$ cat config.mk
export PLATFORM = asap7
export DESIGN_NAME = icache_refill_flat
export DESIGN_NICKNAME = d
export VERILOG_FILES = /design/src/rtl/icache_refill_if.sv /design/src/rtl/icache_refill.sv /design/src/flat_wrapper.sv
export SDC_FILE = /design/constraint.sdc
export NUM_CORES = 1
export LEC_CHECK = 0
export BUFFER_PORTS_ARGS = -buffer_cell BUFx2_ASAP7_75t_R
export CORE_ASPECT_RATIO = 0.6
export CORE_MARGIN = 1
export CORE_UTILIZATION = 49
export CORNER = TC
export CTS_BUF_LIST = BUFx16f_ASAP7_75t_R
export DETAILED_ROUTE_END_ITERATION = 16
export PLACE_DENSITY_LB_ADDON = 0.1
export SYNTH_ARGS = -nofsm -noshare
export SYNTH_HDL_FRONTEND = slang
export SYNTH_SLANG_ARGS = --single-unit
$ cat constraint.sdc
# times in ps, capacitances in fF
create_clock -name clk -period 370 [get_ports clk]
set_clock_uncertainty 10 [all_clocks]
set_input_delay 37 -clock clk [delete_from_list [all_inputs] [get_ports clk]]
set_output_delay 37 -clock clk [all_outputs]
set_load 1 [all_outputs]
$ cat src/rtl/icache_refill_if.sv
// rtl/icache_refill_if.sv - memory-controller and cache-fill signal bundle for icache_refill
interface icache_refill_if #(
    parameter int ADDR_W = 32
);
    logic              mem_req;
    logic [ADDR_W-1:0] mem_addr;
    logic              mem_gnt;
    logic [7:0]        mem_din;
    logic              fill_en;
    logic [ADDR_W-1:0] fill_addr;
    logic [31:0]       fill_inst;

    modport master (
        output mem_req, mem_addr, fill_en, fill_addr, fill_inst,
        input  mem_gnt, mem_din
    );

    modport slave (
        input  mem_req, mem_addr, fill_en, fill_addr, fill_inst,
        output mem_gnt, mem_din
    );
endinterface

$ cat src/rtl/icache_refill.sv
// rtl/icache_refill.sv - icache miss refill: 4 byte reads, little-endian assembly, one-cycle fill + IF bypass
// Optional ICACHE_REFILL_PERF_EN adds saturating miss_cnt/abort_cnt outputs.
module icache_refill #(
    parameter int MEM_LAT = 1,
    parameter int ADDR_W  = 32
) (
    input  logic              clk,
    input  logic              rst,
    input  logic              rdy,
    input  logic              fetch_req,
    input  logic [ADDR_W-1:0] pc,
    input  logic              hit_icache,
    input  logic              flush,
    icache_refill_if.master   bus,
    output logic              inst_ready,
    output logic [31:0]       inst_out,
    output logic              busy
`ifdef ICACHE_REFILL_PERF_EN
    ,
    output logic [31:0]       miss_cnt,
    output logic [31:0]       abort_cnt
`endif
);
    localparam logic [1:0] IDLE  = 2'd0;
    localparam logic [1:0] FETCH = 2'd1;
    localparam logic [1:0] DONE  = 2'd2;

    logic [1:0]         state;
    logic [ADDR_W-1:0]  base;
    logic [2:0]         issue_cnt;
    logic [1:0]         rcv_cnt;
    logic [MEM_LAT-1:0] vpipe;
    logic [23:0]        data_buf;
    logic [ADDR_W-1:0]  fill_addr_q;
    logic [31:0]        fill_inst_q;

    logic req, accept, byte_in, fill_fire, abort;

    assign req       = rdy && (state == FETCH) && !issue_cnt[2];
    assign accept    = req && bus.mem_gnt;
    assign byte_in   = (state == FETCH) && vpipe[MEM_LAT-1];
    assign abort     = rdy && flush && (state != IDLE);
    // A flush in the DONE cycle suppresses the strobe even though state is already DONE.
    assign fill_fire = (state == DONE) && !(rdy && flush);

    assign bus.mem_req   = req;
    assign bus.mem_addr  = base + ADDR_W'(issue_cnt);
    assign bus.fill_en   = fill_fire;
    assign bus.fill_addr = fill_addr_q;
    assign bus.fill_inst = fill_inst_q;
    assign inst_ready    = fill_fire;
    assign inst_out      = fill_inst_q;
    assign busy          = (state != IDLE);

    always_ff @(posedge clk) begin
        if (!rst) begin
            state       <= IDLE;
            base        <= '0;
            issue_cnt   <= '0;
            rcv_cnt     <= '0;
            vpipe       <= '0;
            data_buf    <= '0;
            fill_addr_q <= '0;
            fill_inst_q <= '0;
        end else if (rdy) begin
            if (flush || state != FETCH)
                vpipe <= '0;
            else
                vpipe <= MEM_LAT'({vpipe, accept});

            case (state)
                IDLE: begin
                    if (fetch_req && !hit_icache && !flush) begin
                        base      <= pc;
                        issue_cnt <= '0;
                        rcv_cnt   <= '0;
                        state     <= FETCH;
                    end
                end
                FETCH: begin
                    if (flush) begin
                        state     <= IDLE;
                        issue_cnt <= '0;
                        rcv_cnt   <= '0;
                    end else begin
                        if (accept)
                            issue_cnt <= issue_cnt + 3'd1;
                        if (byte_in) begin
                            rcv_cnt <= rcv_cnt + 2'd1;
                            case (rcv_cnt)
                                2'd0:    data_buf[7:0]   <= bus.mem_din;
                                2'd1:    data_buf[15:8]  <= bus.mem_din;
                                2'd2:    data_buf[23:16] <= bus.mem_din;
                                default: begin
                                    // Fourth byte goes straight into the output registers.
                                    state       <= DONE;
                                    fill_addr_q <= base;
                                    fill_inst_q <= {bus.mem_din, data_buf};
                                end
                            endcase
                        end
                    end
                end
                DONE: begin
                    state     <= IDLE;
                    issue_cnt <= '0;
                    rcv_cnt   <= '0;
                end
                default: state <= IDLE;
            endcase
        end
    end

`ifdef ICACHE_REFILL_PERF_EN
    always_ff @(posedge clk) begin
        if (!rst) begin
            miss_cnt  <= '0;
            abort_cnt <= '0;
        end else if (rdy) begin
            if (fill_fire && miss_cnt != 32'hFFFF_FFFF)
                miss_cnt <= miss_cnt + 32'd1;
            if (abort && abort_cnt != 32'hFFFF_FFFF)
                abort_cnt <= abort_cnt + 32'd1;
        end
    end
`endif
endmodule
$ cat src/flat_wrapper.sv
// flat-port wrapper written by rule: the top's interface ports become plain ports
module icache_refill_flat 
#(
    parameter int MEM_LAT = 1,
    parameter int ADDR_W  = 32
)
  (clk, rst, rdy, fetch_req, pc, hit_icache, flush, inst_ready, inst_out, busy, bus_mem_req, bus_mem_addr, bus_fill_en, bus_fill_addr, bus_fill_inst, bus_mem_gnt, bus_mem_din);
  icache_refill_if #(.ADDR_W(ADDR_W)) bus_i ();
  input  logic clk;
  input  logic rst;
  input  logic rdy;
  input  logic fetch_req;
  input  logic [ADDR_W-1:0] pc;
  input  logic hit_icache;
  input  logic flush;
  output logic inst_ready;
  output logic [31:0] inst_out;
  output logic busy;
  output wire logic [$bits(bus_i.mem_req)-1:0] bus_mem_req;
  output wire logic [$bits(bus_i.mem_addr)-1:0] bus_mem_addr;
  output wire logic [$bits(bus_i.fill_en)-1:0] bus_fill_en;
  output wire logic [$bits(bus_i.fill_addr)-1:0] bus_fill_addr;
  output wire logic [$bits(bus_i.fill_inst)-1:0] bus_fill_inst;
  input wire logic [$bits(bus_i.mem_gnt)-1:0] bus_mem_gnt;
  input wire logic [$bits(bus_i.mem_din)-1:0] bus_mem_din;
  assign bus_mem_req = bus_i.mem_req;
  assign bus_mem_addr = bus_i.mem_addr;
  assign bus_fill_en = bus_i.fill_en;
  assign bus_fill_addr = bus_i.fill_addr;
  assign bus_fill_inst = bus_i.fill_inst;
  assign bus_i.mem_gnt = bus_mem_gnt;
  assign bus_i.mem_din = bus_mem_din;
  icache_refill #(.MEM_LAT(MEM_LAT), .ADDR_W(ADDR_W)) u_core (.clk(clk), .rst(rst), .rdy(rdy), .fetch_req(fetch_req), .pc(pc), .hit_icache(hit_icache), .flush(flush), .bus(bus_i), .inst_ready(inst_ready), .inst_out(inst_out), .busy(busy));
endmodule
$ cat asap7_excerpts/config.mk
# From asap7/config.mk (excerpt)
# A value set with ?= is a default, which the design's own settings replace.
export DONT_USE_CELLS          = *x1p*_ASAP7* *xp*_ASAP7*
export DONT_USE_CELLS          += SDF* ICG*
export IO_PLACER_H             ?= M4
export IO_PLACER_V             ?= M5
export MIN_ROUTING_LAYER       ?= M2
export MIN_CLK_ROUTING_LAYER   ?= M4
export MAX_ROUTING_LAYER       ?= M7
$ cat asap7_excerpts/tech.lef
# From asap7/lef/asap7_tech_1x_201209.lef (excerpt)
LAYER M1
  TYPE ROUTING ;
  DIRECTION VERTICAL ;
  PITCH 0.036 ;
  WIDTH 0.018 ;
END M1
LAYER M2
  TYPE ROUTING ;
  DIRECTION HORIZONTAL ;
  WIDTH 0.018 ;
  PITCH 0.045 0.036 ;
END M2
LAYER M3
  TYPE ROUTING ;
  DIRECTION VERTICAL ;
  PITCH 0.036 ;
  WIDTH 0.018 ;
END M3
LAYER M4
  TYPE ROUTING ;
  DIRECTION HORIZONTAL ;
  PITCH 0.048 ;
  WIDTH 0.024 ;
END M4
LAYER M5
  TYPE ROUTING ;
  DIRECTION VERTICAL ;
  PITCH 0.048 ;
  WIDTH 0.024 ;
END M5
LAYER M6
  TYPE ROUTING ;
  DIRECTION HORIZONTAL ;
  PITCH 0.064 ;
  WIDTH 0.032 ;
END M6
LAYER M7
  TYPE ROUTING ;
  DIRECTION VERTICAL ;
  PITCH 0.064 ;
  WIDTH 0.032 ;
  TYPE ROUTING ;
  DIRECTION VERTICAL ;
END M7
# From asap7/lef/asap7sc7p5t_28_R_1x_220121a.lef (excerpt)
SITE asap7sc7p5t
  CLASS CORE ;
  SIZE 0.054 BY 0.270 ;
END asap7sc7p5t
$ cat asap7_excerpts/setRC.tcl
# From asap7/setRC.tcl (excerpt)
# kohm/um and fF/um, for estimates until the routed wires are extracted.
set_layer_rc -layer M2 -resistance 4.62311E-02 -capacitance 1.84542E-01
set_layer_rc -layer M3 -resistance 3.63251E-02 -capacitance 1.53955E-01
set_layer_rc -layer M4 -resistance 2.03083E-02 -capacitance 1.89434E-01
set_layer_rc -layer M5 -resistance 1.93005E-02 -capacitance 1.71593E-01
set_layer_rc -layer M6 -resistance 1.18619E-02 -capacitance 1.76146E-01
set_layer_rc -layer M7 -resistance 1.25311E-02 -capacitance 1.47030E-01
set_wire_rc -signal -resistance 3.23151E-02 -capacitance 1.73323E-01
set_wire_rc -clock -resistance 5.13971E-02 -capacitance 1.44549E-01
$ cat asap7_excerpts/cells.lib
/* Parts of the Liberty data used for synthesis and timing (excerpt, values as in the source).
   Cells: for some kinds of gate, the type with the most instances after synthesis of run 1. It also
   covers part of the worst setup path after layout of run 1. Some of that path's arcs have their
   delay table, in full. Of an arc's conditions, only those that set its delay on the path are kept.
   Further tables are examples, with their first few index points only. All files have the units and
   conditions of the first. Other cells, attributes and tables are omitted. */
/* asap7/lib/NLDM/asap7sc7p5t_INVBUF_RVT_TT_nldm_220122.lib.gz */
library (asap7sc7p5t_INVBUF_RVT_TT_nldm_211120) {
  delay_model : table_lookup;
  capacitive_load_unit (1,ff);
  leakage_power_unit : "1pW";
  time_unit : "1ps";
  voltage_unit : "1V";
  nom_temperature : 25;
  nom_voltage : 0.7;
  operating_conditions (PVT_0P7V_25C) {
    process : 1;
    temperature : 25;
    voltage : 0.7;
  }
  cell (INVx1_ASAP7_75t_R) {
    area : 0.04374;
    leakage_power () {
      value : 51.1588;
    }
    pin (Y) {
      direction : output;
      function : "!A";
      max_capacitance : 46.08;
    }
    pin (A) {
      direction : input;
      capacitance : 0.619928;
    }
  }
}
/* asap7/lib/NLDM/asap7sc7p5t_OA_RVT_TT_nldm_211120.lib.gz */
library (asap7sc7p5t_OA_RVT_TT_nldm_211120) {
  power_lut_template (power_template_7x7_x1) {
    variable_1 : input_transition_time;
    variable_2 : total_output_net_capacitance;
  }
  cell (OA211x2_ASAP7_75t_R) {
    area : 0.11664;
    leakage_power () {
      value : 158.446;
    }
    pin (Y) {
      direction : output;
      function : "(A1 * B * C) + (A2 * B * C)";
      max_capacitance : 92.16;
      internal_power () {
        related_pin : "C";
        when : "(!A1 * A2 * B)";
        rise_power (power_template_7x7_x1) {
          index_1 ("5, 10");
          index_2 ("1.44, 2.88, 5.76");
          values ( \
            "0.182451, 0.188444, 0.196101", \
            "0.18054, 0.186668, 0.194851" \
          );
        }
      }
    }
    pin (A1) {
      direction : input;
      capacitance : 0.488092;
    }
    pin (A2) {
      direction : input;
      capacitance : 0.516908;
    }
    pin (B) {
      direction : input;
      capacitance : 0.393812;
    }
    pin (C) {
      direction : input;
      capacitance : 0.404454;
    }
  }
}
/* asap7/lib/NLDM/asap7sc7p5t_SEQ_RVT_TT_nldm_220123.lib */
library (asap7sc7p5t_SEQ_RVT_TT_nldm_220123) {
  lu_table_template (delay_template_7x7) {
    variable_1 : input_net_transition;
    variable_2 : total_output_net_capacitance;
  }
  power_lut_template (passive_power_template_7x1) {
    variable_1 : input_transition_time;
  }
  cell (DFFHQNx1_ASAP7_75t_R) {
    area : 0.2916;
    leakage_power () {
      value : 229.737;
    }
    pin (QN) {
      direction : output;
      function : "IQN";
      max_capacitance : 46.08;
      timing () {
        related_pin : "CLK";
        timing_sense : non_unate;
        timing_type : rising_edge;
        cell_fall (delay_template_7x7) {
          index_1 ("5, 10, 20, 40, 80, 160, 320");
          index_2 ("0.72, 1.44, 2.88, 5.76, 11.52, 23.04, 46.08");
          values ( \
            "45.3965, 50.6291, 58.9449, 71.3712, 92.0028, 130.155, 205.035", \
            "47.1353, 52.3665, 60.6831, 73.1098, 93.7363, 131.906, 206.78", \
            "50.4067, 55.6394, 63.9543, 76.3841, 97.0178, 135.181, 210.049", \
            "56.0443, 61.2689, 69.5821, 82.014, 102.663, 140.816, 215.688", \
            "63.7522, 69.0054, 77.3232, 89.7627, 110.403, 148.556, 223.446", \
            "74.2208, 79.4393, 87.7537, 100.194, 120.85, 159.017, 233.905", \
            "88.24, 93.4425, 101.744, 114.199, 134.848, 173.039, 247.907" \
          );
        }
      }
    }
    pin (CLK) {
      direction : input;
      capacitance : 0.474736;
      internal_power () {
        when : "(!D * !QN)";
        fall_power (passive_power_template_7x1) {
          index_1 ("5, 10, 20");
          values ( \
            "0.573837, 0.570405, 0.564506" \
          );
        }
      }
    }
    pin (D) {
      direction : input;
      capacitance : 0.558822;
    }
    ff (IQN,IQNN) {
      clocked_on : "CLK";
      next_state : "!D";
    }
  }
}
/* asap7/lib/NLDM/asap7sc7p5t_SIMPLE_RVT_TT_nldm_211120.lib.gz */
library (asap7sc7p5t_SIMPLE_RVT_TT_nldm_211120) {
  lu_table_template (delay_template_7x7_x1) {
    variable_1 : input_net_transition;
    variable_2 : total_output_net_capacitance;
  }
  cell (FAx1_ASAP7_75t_R) {
    area : 0.20412;
    pin (CON) {
      direction : output;
      function : "(!A * !B) + (!A * !CI) + (!B * !CI)";
      max_capacitance : 46.08;
      timing () {
        related_pin : "CI";
        timing_sense : negative_unate;
        timing_type : combinational;
        when : "(A * !B)";
        cell_fall (delay_template_7x7_x1) {
          index_1 ("5, 10, 20, 40, 80, 160, 320");
          index_2 ("0.72, 1.44, 2.88, 5.76, 11.52, 23.04, 46.08");
          values ( \
            "14.1164, 18.3907, 26.7797, 43.4338, 76.6163, 142.876, 275.386", \
            "15.781, 20.0678, 28.4641, 45.1133, 78.242, 144.532, 277.067", \
            "18.8853, 23.1991, 31.6901, 48.2413, 81.5051, 147.708, 280.161", \
            "24.4416, 29.6789, 38.1638, 54.9147, 88.1026, 154.165, 286.558", \
            "31.9266, 38.7484, 50.0536, 68.5818, 101.608, 168.002, 300.428", \
            "41.321, 50.6733, 65.5858, 90.7151, 128.481, 194.464, 326.891", \
            "53.2781, 65.7191, 86.0098, 119.375, 171.071, 249.173, 382.006" \
          );
        }
      }
    }
    pin (SN) {
      direction : output;
      function : "(A * B * !CI) + (A * !B * CI) + (!A * B * CI) + (!A * !B * !CI)";
      max_capacitance : 46.08;
    }
    pin (A) {
      direction : input;
      capacitance : 1.82696;
    }
    pin (B) {
      direction : input;
      capacitance : 1.99671;
    }
    pin (CI) {
      direction : input;
      capacitance : 1.49446;
    }
  }
  cell (XNOR2x1_ASAP7_75t_R) {
    area : 0.17496;
    pin (Y) {
      direction : output;
      function : "(A * B) + (!A * !B)";
      max_capacitance : 46.08;
      timing () {
        related_pin : "B";
        timing_sense : positive_unate;
        timing_type : combinational;
        when : "A";
        cell_fall (delay_template_7x7_x1) {
          index_1 ("5, 10, 20, 40, 80, 160, 320");
          index_2 ("0.72, 1.44, 2.88, 5.76, 11.52, 23.04, 46.08");
          values ( \
            "17.3507, 19.8004, 24.2503, 32.6754, 49.1452, 81.8777, 147.213", \
            "19.1761, 21.5968, 26.0556, 34.4887, 50.9703, 83.7253, 149.04", \
            "22.696, 25.1206, 29.5674, 38.0097, 54.4997, 87.2699, 152.594", \
            "28.4958, 30.9651, 35.5032, 43.9435, 60.4816, 93.2513, 158.608", \
            "36.5114, 39.0664, 43.6352, 52.0927, 68.6626, 101.473, 166.807", \
            "47.3347, 50.1134, 54.8961, 63.4127, 79.9219, 112.735, 178.112", \
            "62.1633, 65.3265, 70.4781, 79.2042, 95.6688, 128.389, 193.74" \
          );
        }
      }
    }
    pin (A) {
      direction : input;
      capacitance : 1.51956;
    }
    pin (B) {
      direction : input;
      capacitance : 1.51635;
    }
  }
}
Cells and area after synthesis of run 1, for the excerpt's cell types
{ "synth_cell_usage": {"columns": ["cell_type", "n", "area_um2"], "rows": [
  ["INVx1", 133, 5.817],
  ["DFFHQNx1", 128, 37.325],
  ["OA211x2", 127, 14.813],
  ["XNOR2x1", 3, 0.525],
  ["FAx1", 1, 0.204],
  ["other types (25)", 308, 28.956],
  ["total", 700, 87.640]
]} }

Slew, load and delay along the final worst setup path of run 1
Extracted parasitics: loads include the wires, and delays are computed at the effective capacitance, not at the whole load.
{ "layout_launch": {"path_type": "register to output", "launch_clock_arrival_ps": 59.3} }
{ "layout_path_arcs": {"columns": ["cell_type", "arc", "edge_in_out", "wire_delay_in_ps", "input_transition_ps", "fanout", "load_cap_fF", "cell_delay_ps"], "rows": [
  ["DFFHQNx1", "CLK -> QN", "rise -> fall", 0.0, 11.3, 2, 1.90, 55.4],
  ["NOR2x1", "B -> Y", "fall -> rise", 0.2, 28.8, 1, 1.77, 19.3],
  ["FAx1", "CI -> CON", "rise -> fall", 0.2, 24.4, 2, 1.90, 27.3],
  ["MAJx2", "C -> Y", "fall -> fall", 0.2, 37.3, 2, 1.37, 35.9],
  ["OR4x1", "D -> Y", "fall -> fall", 0.1, 11.9, 2, 1.59, 42.7],
  ["OR3x2", "A -> Y", "fall -> fall", 0.2, 21.0, 5, 4.73, 44.5],
  ["OR5x1", "D -> Y", "fall -> fall", 1.2, 27.9, 1, 1.84, 55.7],
  ["XNOR2x1", "B -> Y", "fall -> fall", 0.2, 25.2, 1, 0.96, 25.0],
  ["BUFx3", "A -> Y", "fall -> fall", 0.1, 13.8, 1, 1.17, 19.3]
]} }
{ "layout_path_end": {"arrival_time_ps": 386.8, "required_time_ps": 323.0, "setup_slack_ps": -63.8} }

==> results of run 1 <==
==> power groups by stage <==
stage / clock network, mW / registers (mW) / logic [mW]
after floorplan: 0 / 0.435 / 0.0293
after global placement: 0 / 0.434 / 0.0501
after detailed placement: 0 / 0.434 / 0.0505
after CTS: 0.595 / 0.425 / 0.0537
after global routing: 0.608 / 0.424 / 0.0571
final: 0.590 / 0.425 / 0.0541
==> final cells by class <==
class / instances / area [um^2]
fill: 948 / 67.2
multi-input combinational: 359 / 38.5
sequential: 128 / 37.3
timing repair buffer: 227 / 18.2
clock buffer: 21 / 6.74
inverter: 133 / 5.85
tap: 76 / 2.22
clock inverter: 11 / 0.685
==> per-stage QoR <==
stage | cell area, um^2 | power (mW)
6_report | 109 | 1.07
5_1_grt | 109 | 1.09
4_1_cts | 109 | 1.07
3_5_place_dp | 99.9 | 0.485
3_3_place_gp | 99.9 | 0.484
2_1_floorplan | 87.6 | 0.464
==> per-layer routing <==
metal,global-route usage,routed length [um],vias to the layer above
M6,0,0,0
M2,0.253,821,3473
M5,0.0430,100,2
M1,-,-,2578
M3,0.164,777,390
M4,0.0380,229,117
M7,0,0,-
==> cell usage in the layout (no fill, tap or decap), drive strengths merged, types with 2 or more instances in the layout <==
| cell | n |
|---|---|
| OA21 | 4 |
| OR5 | 8 |
| AO21 | 3 |
| OR4 | 13 |
| NOR2 | 8 |
| OR3 | 16 |
| XNOR2 | 27 |
| BUF | 248 |
| NAND2 | 121 |
| DFFHQN | 128 |
| AND3 | 3 |
| OR2 | 6 |
| OAI21 | 4 |
| OA211 | 127 |
| AND2 | 7 |
| INV | 144 |
| AND4 | 2 |
| XOR2 | 2 |
==> flip-flops by register name, indices dropped and copies added, names as in the netlist <==
register	count
u_core.bus.fill_inst	32
u_core.data_buf	24
u_core.vpipe	1
u_core.bus.fill_addr	32
u_core.rcv_cnt	2
u_core.state	2
u_core.base	32
u_core.issue_cnt	3
==> worst max-delay path, cell delays in order, from the launching register on <==
cell	delay [ps]
DFFHQNx1	55
NOR2x1	19
FAx1	27
MAJx2	36
OR4x1	43
OR3x2	45
OR5x1	56
XNOR2x1	25
BUFx3	19
==> worst max-delay path by stage <==
stage,start,end,slack [ps],depth (start not counted)
2_1_floorplan,u_core.issue_cnt[0]$_SDFFE_PN0P_,bus_mem_addr[26],4,7
3_3_place_gp,u_core.base[1]$_SDFFE_PN0P_,bus_mem_addr[26],-4,8
3_5_place_dp,u_core.issue_cnt[1]$_SDFFE_PN0P_,bus_mem_addr[26],-8,8
4_1_cts,u_core.base[0]$_SDFFE_PN0P_,bus_mem_addr[26],-65,8
5_1_grt,u_core.base[0]$_SDFFE_PN0P_,bus_mem_addr[26],-74,8
6_report,u_core.base[0]$_SDFFE_PN0P_,bus_mem_addr[26],-64,8
==> cells by family (layout without fill, tap and decap cells) <==
| group | Yosys count | count (layout) | share of synthesized area |
|---|---|---|---|
| fa+ha+maj | 2 | 2 | 0.00383 |
| buf+inv | 213 | 392 | 0.135 |
| simple gates | 186 | 186 | 0.192 |
| xor+xnor | 29 | 29 | 0.0536 |
| compound gates | 142 | 142 | 0.189 |
| flops | 128 | 128 | 0.426 |
==> what timing repair did <==
action,4_1_cts,5_1_grt
setup buffers,6,2
resized for setup,33,3
setup endpoints to repair,24,27
pin swaps,26,13
endpoints found under the hold margin,9,3
hold buffers,9,3
==> results.md, run 1 <==
* Endpoint of the worst-slack reg-to-reg timing path: u_core.bus.fill_addr[28]$_SDFFE_PN0P_
* Class of the most critical hold timing path: in -> reg
* Routed Wire Length at between 1.5 and 2 mm
* Half-perimeter wire length after detailed placement at ~1.4 mm
* Number of nets with antenna violations after detailed routing at 0
* Clock slew seen by the registers of the worst setup and hold paths at about 12 ps
* Fin crit period at between 400 and 500 ps
* Number of rows in the core area at 38
* Post-synth ARST share at 0
* Inst Count DP at between 900 and 1k
* Total of buffers placed on input and output ports at 178
* Element type at the critical path start: flip-flop
* Avg Inst Size Synth at 0.125 um^2
* Final hold slack at about 2.3 ps
* Share of cells above drive strength 1 at 0.493
* Internal cell power at 842 uW
* Number of nets produced by synthesis at around 750
* CTS Buf Count at 17
* Total DRC errors in the routed layout at 0
* Count of cell types in the netlist at 30
* Achievable frequency at roughly 2300 MHz
* Global placer's final weighted congestion at between 0.5 and 0.6
* Cells on Worst Hold Path at 2
* Via count of the first global-routing pass at 6195
* Placeable core region at 177 um^2
* Most used standard cell by instance count after synthesis: INVx1
* Setup crit end kind: output pin
* Violated checks: setup timing
* Global route overflow at 0
* Clk buf depth at 2
* Warnings from Yosys at 1
* Later-pin clock latency in the skew report at between 60 and 70 ps
* Average vias per placed instance at just under 7
* Setup Viol. Count Final at 27
* Boundary pin count at approximately 180
* Netlist area before placement at about 88 um^2
* IR Drop Worst-Case VDD at 5.38 mV
* Reg-to-Reg Start: u_core.rcv_cnt[0]$_SDFFE_PN0P_
* Width of the die at 19.3 um
* Final standard cell count with taps included and fillers excluded at around 960
* Data arrival time at the worst-slack endpoint at 387 ps
* Initial DRC Count at ~240
* Comb pwr share at 0.051
* Max Cap Violations at 0
* Setup slack of the most critical reg-to-reg path at -0.3 ps
* Ys flop type: DFFHQNx1
* Layout-stage area growth over the synthesis result at 24.9%
* Hold worst-path end: u_core.base[29]$_SDFFE_PN0P_
* Synth area leader: DFFHQNx1
* Post-route setup slack at -63.8 ps
* First-pass GRT wire length at ~3.0 mm
* Result of the run: complete, but fails checks
* Data required time of the worst path at about 320 ps
* Pwr per Cell Area at roughly 9800 nW/um^2
* Reported net switching power at ~230 uW
* Min-delay src: pc[29]
* Max-slew violation count at 0
* Final Cycle Share at 1.17
* Worst max-slew margin expressed relative to the limit at 0.387
* Library cell used as clock root buffer: BUFx16f
* Area fraction of the dominant cell type after synthesis at 0.426
* Register bit count reported by yosys at approximately 130
* Transition time of the tightest slew-check pin at 196 ps
* Clock tree from TritonCTS: done
* Via count of the routed design at ~6.6k
* Maximum number of pins on one net before global-route repair at 96
* Final layout net count at 914
* Effective utilization at floorplan at 0.496
* Maximum fanout along the worst path at 5
* Die Outline Area at 238 um^2
* Part of the Yosys area used for sequential elements at 0.426
* Final core utilization at 0.620
* Number of antenna cells inserted at 0
* Pre-antenna DRT Iters at 4
* Synth area leaders: DFFHQNx1 (43%), OA211x2 (17%), NAND2x1 (12%)
* Commonest cells post-synth: INVx1 (133), DFFHQNx1 (128), OA211x2 (127)
* Cell count after synthesis at 700
* Setup total negative slack at -1080 ps
* Routed wirelength normalized by instance count at 2.02 um
* Switching power as a share of total power at 0.212
* RSZ-0062 raised after global routing: true
* CTS H-tree depth at 4
* Global-route total usage across every layer at 0.100
* Chip Height at approximately 12 um
* Static leakage at about 120 nW
* Clock net sink count at 128
* Critical path type: reg -> out
* Fraction of power consumed by sequential logic at 0.397
* Worst slack at placement at -8.29 ps
* Part of the total power dissipated in the clock network at 0.552
* Reg2Reg Depth at 5
* Number of failing hold endpoints at the final stage at 0
Power figures use the tool's default switching activity.
==> run 2, diff against run 1 <==
Settings changed: TNS_END_PERCENT set to 30.
==> run 2 against run 1 <==
The run still ends with setup timing unresolved. Utilization decreased by 0.24 points. Critical path depth unchanged. Sequential cell count unchanged. Largest cell class unchanged. Fmax about the same. Clock power about the same. Critical endpoint unchanged. Combinational power about the same.
==> results.md, run 2 (synthesis results as in run 1) <==
* Cell chain of the critical path: NOR2x1 > FAx1 > MAJx2 > OR4x1 > OR3x2 > OR5x1 > XNOR2x1 > BUFx3
* Routed wire length on M4 at 225 um
* Stage delay of the slowest cell on the critical path at 56 ps
* Worst slack at placement at -8.29 ps
* Via count of the first global-routing pass at around 6.2k
* M3 WL at 770 um
* Data required time of the worst path at 323 ps
* Number of antenna cells inserted at 0
* Share of cells above drive strength 1 at 0.491
* Crit path max-delay cell type: OR5x1
* Layout-stage area growth over the synthesis result at 24.5%
* Effective utilization at floorplan at 0.496
* Clock tree from TritonCTS: done
* Post-route cell area at roughly 110 um^2
* Class of the most critical hold timing path: in -> reg
* Library cell used as clock root buffer: BUFx16f
* Chip Height at approximately 12 um
* Via count of the routed design at 6598
* IR Drop Worst-Case VDD at ~5.4 mV
* Max-slew violation count at 0
* Setup Viol. Count Final at 26
* Element type at the critical path start: flip-flop
* Fin crit period at approximately 430 ps
* Later-pin clock latency in the skew report at roughly 60 ps
* Final Cycle Share at 1.17
* Number of failing hold endpoints at the final stage at 0
* Critical path type: reg -> out
* Post-route setup slack at -64.0 ps
* Pre-antenna DRT Iters at 4
* Reported net switching power at between 200 and 250 uW
* Initial DRC Count at between 200 and 250
* CTS H-tree depth at 4
* Global placer's final weighted congestion at 0.558
* Clock net sink count at approximately 130
* Boundary pin count at about 180
* Clk buf depth at 2
* Internal cell power at 842 uW
* Sequential cell area in the final layout at roughly 37 um^2
* Pwr per Cell Area at 9800 nW/um^2
* Achievable frequency at approximately 2300 MHz
* Filler cell count in the final layout at 945
* Global route overflow at 0
* Static leakage at 121 nW
* Placeable core region at roughly 180 um^2
* Transition time of the tightest slew-check pin at around 170 ps
* Part of the total power dissipated in the clock network at 0.552
* Maximum number of pins on one net before global-route repair at between 90 and 100
* Die Outline Area at around 240 um^2
* Commonest cells after routing, fill and taps aside: BUFx2 (173), INVx1 (132), DFFHQNx1 (128), OA211x2 (127), NAND2x1 (121)
* Number of rows in the core area at 38
* Average vias per placed instance at between 6 and 7
* Width of the die at 19.3 um
* Final hold slack at about 2.2 ps
* Worst max-slew margin expressed relative to the limit at 0.465
* RSZ-0062 raised after global routing: true
* Most frequent standard cell in the layout excluding fill and tap cells: BUFx2
* CTS Buf Count at 17
* Max Cap Violations at 0
* Total of buffers placed on input and output ports at between 150 and 200
* Total DRC errors in the routed layout at 0
* Routed Wire Length at roughly 1.9 mm
* Comb pwr share at 0.050
* Final layout net count at between 900 and 1k
* Fraction of power consumed by sequential logic at 0.397
* First-pass GRT wire length at ~3.0 mm
* Setup crit end kind: output pin
* Area used by multi-input combinational logic at 38.5 um^2
* Placed Area at between 90 and 100 um^2
* Result of the run: complete, but fails checks
* Routed wirelength normalized by instance count at between 2 and 2.5 um
* Switching power as a share of total power at 0.212
* Maximum fanout along the worst path at 5
* Half-perimeter wire length after detailed placement at 1.41 mm
* Global-route total usage across every layer at 0.0998
* Clock slew seen by the registers of the worst setup and hold paths at around 12 ps
* Data arrival time at the worst-slack endpoint at 387 ps
* Violated checks: setup timing
* Detailed-routing wirelength on M2 at 826 um
* Number of nets with antenna violations after detailed routing at 0
## run 2: cell count changes in the layout (fill, tap and decap cells not counted)
cell / before / now
BUFx2: 164 / 173
BUFx3: 56 / 47
BUFx6f: 6 / 4
## run 2: layer usage
layer	part of all wire	GRT usage	vias to the layer above
M5	0.051	0.0426	2
M4	0.12	0.0380	122
M6	0	0	0
M1	-	-	2574
M2	0.43	0.253	3486
M7	0	0	-
M3	0.40	0.163	414
## run 2: path summary, 6_finish.rpt
| check | slack (ps) | startpoint | to | cells past startpoint |
|---|---|---|---|---|
| worst max register to register | 10 | u_core.rcv_cnt[0]$_SDFFE_PN0P_ | u_core.bus.fill_addr[28]$_SDFFE_PN0P_ | 5 |
| worst min-delay path | 2 | pc[29] | u_core.base[29]$_SDFFE_PN0P_ | 2 |
| worst max-delay path | -64 | u_core.base[0]$_SDFFE_PN0P_ | bus_mem_addr[26] | 8 |
| worst min register to register | 66 | u_core.data_buf[16]$_SDFFE_PN0P_ | u_core.bus.fill_inst[16]$_SDFFE_PN0P_ | 2 |
## run 2: stage by stage
step / total power [mW] / setup TNS [ps] / util / cells
after floorplan: 0.464 / 0 / - / 700
after global placement: 0.484 / -8.65 / 0.565 / 904
after detailed placement: 0.485 / -14.8 / 0.565 / 904
after CTS: 1.07 / -981 / 0.614 / 947
after global routing: 1.09 / -1270 / 0.617 / 953
final: 1.07 / -1049 / 0.617 / 953
## run 2: power by group through the flow
stage | clock network (mW) | registers, mW | logic [mW]
2_1_floorplan | 0 | 0.435 | 0.0293
3_3_place_gp | 0 | 0.434 | 0.0501
3_5_place_dp | 0 | 0.434 | 0.0505
4_1_cts | 0.595 | 0.425 | 0.0533
5_1_grt | 0.608 | 0.424 | 0.0569
6_report | 0.590 | 0.425 | 0.0539
## run 2: worst max-delay path: cells and delay by family (launching register included)
| family | cells | cell delay [ps] |
|---|---|---|
| DFF | 1 | 55 |
| xor gates and xnor gates | 1 | 25 |
| adders and majority gates | 2 | 64 |
| and+or+nand+nor | 4 | 161 |
| buffers and inverters | 1 | 19 |
## run 2: final cells by class
cell class                 count  share of cell area
clock buffer                  21              0.0618
timing repair buffer         225               0.163
inverter                     133              0.0536
multi-input combinational    359               0.353
sequential                   128               0.342
tap                           76              0.0203
clock inverter                11             0.00628
## run 2: repair_timing
item                                    CTS  global route
resized for setup                        21             3
hold buffers                              9             4
gates cloned                              0             0
endpoints found under the setup margin   24            27
pin swaps                                15             7
setup buffers                             2             2
endpoints found under the hold margin     9             4
==> run 3, diff against run 2 <==
Settings changed: HOLD_SLACK_MARGIN set to 12.0.
==> run 3 against run 2 <==
The flow still finishes with violations (setup timing). Wire length grew 1.5%. Power grew 0.53%. Largest power group unchanged. Via count grew 2.4%. Critical path depth is the same. Sequential cell count is the same. Combinational power grew 9.5%.
==> results.md, run 3 (synthesis results as in run 1) <==
* Clk buf depth at 2
* Setup crit end kind: output pin
* IR Drop Worst-Case VDD at around 5.4 mV
* Routed wirelength normalized by instance count at just under 2 um
* Worst max-slew margin expressed relative to the limit at 0.332
* Global placer's final weighted congestion at between 0.5 and 0.6
* Element type at the critical path start: flip-flop
* Placeable core region at between 150 and 200 um^2
* Via count of the routed design at 6758
* Via count of the first global-routing pass at roughly 6.4k
* Total power at between 1 and 1.5 mW
* Static leakage at around 120 nW
* Half-perimeter wire length after detailed placement at around 1.4 mm
* Post-route setup slack at -66.4 ps
* Average vias per placed instance at 6.89
* Pwr per Cell Area at between 9000 and 10000 nW/um^2
* Routed Wire Length at around 1.9 mm
* Number of buffer and inverter stages on the critical path at 1
* Clock net sink count at between 100 and 150
* Setup slack of the most critical reg-to-reg path at -9 ps
* Final Cycle Share at 1.18
* Class of the most critical hold timing path: in -> reg
* CTS H-tree depth at 4
* Pre-antenna DRT Iters at 4
* Boundary pin count at 179
* Crit path max-delay family: simple AND/OR/NAND/NOR gates
* Critical path type: reg -> out
* Most frequent standard cell in the layout excluding fill and tap cells: BUFx2
* Number of nets with antenna violations after detailed routing at 0
* Placed Area at about 100 um^2
* Clock slew seen by the registers of the worst setup and hold paths at 13 ps
* Commonest cells after routing, fill and taps aside: BUFx2 (201), INVx1 (132), DFFHQNx1 (128), OA211x2 (127), NAND2x1 (121)
* Die Outline Area at between 200 and 250 um^2
* Chip Height at approximately 12 um
* Achievable frequency at 2290 MHz
* Setup Viol. Count Final at 47
* CP startpoint: u_core.base[0]$_SDFFE_PN0P_
* Global route overflow at 0
* Data required time of the worst path at roughly 320 ps
* Total of buffers placed on input and output ports at 178
* Clock tree from TritonCTS: done
* Result of the run: complete, but fails checks
* Fin crit period at between 400 and 500 ps
* CTS Buf Count at 17
* Number of rows in the core area at 38
* Crit path max-delay cell type: OR5x1
* Post-route cell area at around 110 um^2
* Worst slack at placement at -8.29 ps
* Share of cells above drive strength 1 at 0.507
* Max Cap Violations at 0
* Data arrival time at the worst-slack endpoint at between 300 and 400 ps
* Reg-to-Reg Start: u_core.rcv_cnt[0]$_SDFFE_PN0P_
* Layout-stage area growth over the synthesis result at 26.8%
* Stage delay of the slowest cell on the critical path at roughly 56 ps
* Later-pin clock latency in the skew report at roughly 60 ps
* Max-slew violation count at 0
* Total DRC errors in the routed layout at 0
* Maximum fanout along the worst path at 5
* Number of failing hold endpoints at the final stage at 0
* Global-route total usage across every layer at 0.102
* Number of antenna cells inserted at 0
* Final layout net count at 940
* Initial DRC Count at 234
* Library cell used as clock root buffer: BUFx16f
* Violated checks: setup timing
* Width of the die at ~19 um
* Cell chain of the critical path: NOR2x1 > FAx1 > MAJx2 > OR4x1 > OR3x2 > OR5x1 > XNOR2x1 > BUFx3
* Maximum number of pins on one net before global-route repair at 96
* Transition time of the tightest slew-check pin at ~210 ps
* First-pass GRT wire length at 3.07 mm
* Min-delay src: pc[10]
* RSZ-0062 raised after global routing: true
* Effective utilization at floorplan at 0.496
==> run 3: worst register-to-register path: cells and delay by family (launching register included) <==
family,cells,stage delay (ps)
buffers and inverters,1,40
AO/OA/AOI/OAI,1,33
AND/OR/NAND/NOR,3,214
flip-flops,1,68
==> run 3: layout make-up <==
type                    instances  area, um^2
fillers                       946        65.6
multi-input cells             359        38.5
flip-flops and latches        128        37.3
repair buffers                253        19.8
clock buffers                  21        6.74
inverters                     133        5.85
well taps                      76        2.22
clock inverters                11       0.685
==> run 3: per-layer routing <==
| layer | track usage | vias up | routed length [um] |
|---|---|---|---|
| M7 | 0 | - | 0 |
| M6 | 0 | 0 | 0 |
| M5 | 0.0424 | 0 | 103 |
| M4 | 0.0377 | 123 | 218 |
| M3 | 0.170 | 406 | 790 |
| M2 | 0.254 | 3599 | 836 |
| M1 | - | 2630 | - |
==> run 3: stage by stage <==
| stage | hold WS (ps) | utilization | setup TNS (ps) | instances |
|---|---|---|---|---|
| CTS | 14.6 | 0.627 | -981 | 979 |
| finish | 16.4 | 0.629 | -1164 | 981 |
| global route | 14.6 | 0.629 | -1270 | 981 |
| floorplan | 42.1 | - | 0 | 700 |
| global placement | 62.9 | 0.565 | -8.65 | 904 |
| detailed placement | 62.9 | 0.565 | -14.8 | 904 |
==> run 3: power breakdown <==
group	switching, mW	leakage, nW	internal [mW]
clock network	0.197	11.4	0.394
registers	0.00440	28.1	0.420
logic	0.0274	84.0	0.0315
total	0.229	123	0.845
==> run 3: worst paths after layout <==
check | endpoint | depth (start not counted)
hold / removal | u_core.base[10]$_SDFFE_PN0P_ | 3
setup reg to reg | u_core.bus.fill_addr[28]$_SDFFE_PN0P_ | 5
setup / recovery | bus_mem_addr[26] | 8
hold reg to reg | u_core.bus.fill_inst[16]$_SDFFE_PN0P_ | 2
==> run 3: what timing repair did <==
| action | 4_1_cts | 5_1_grt |
|---|---|---|
| setup endpoints to repair | 24 | 27 |
| pin swaps | 15 | 7 |
| setup buffers | 2 | 2 |
| hold buffers | 41 | 0 |
| endpoints found under the hold margin | 66 | 0 |
| resized for setup | 21 | 3 |
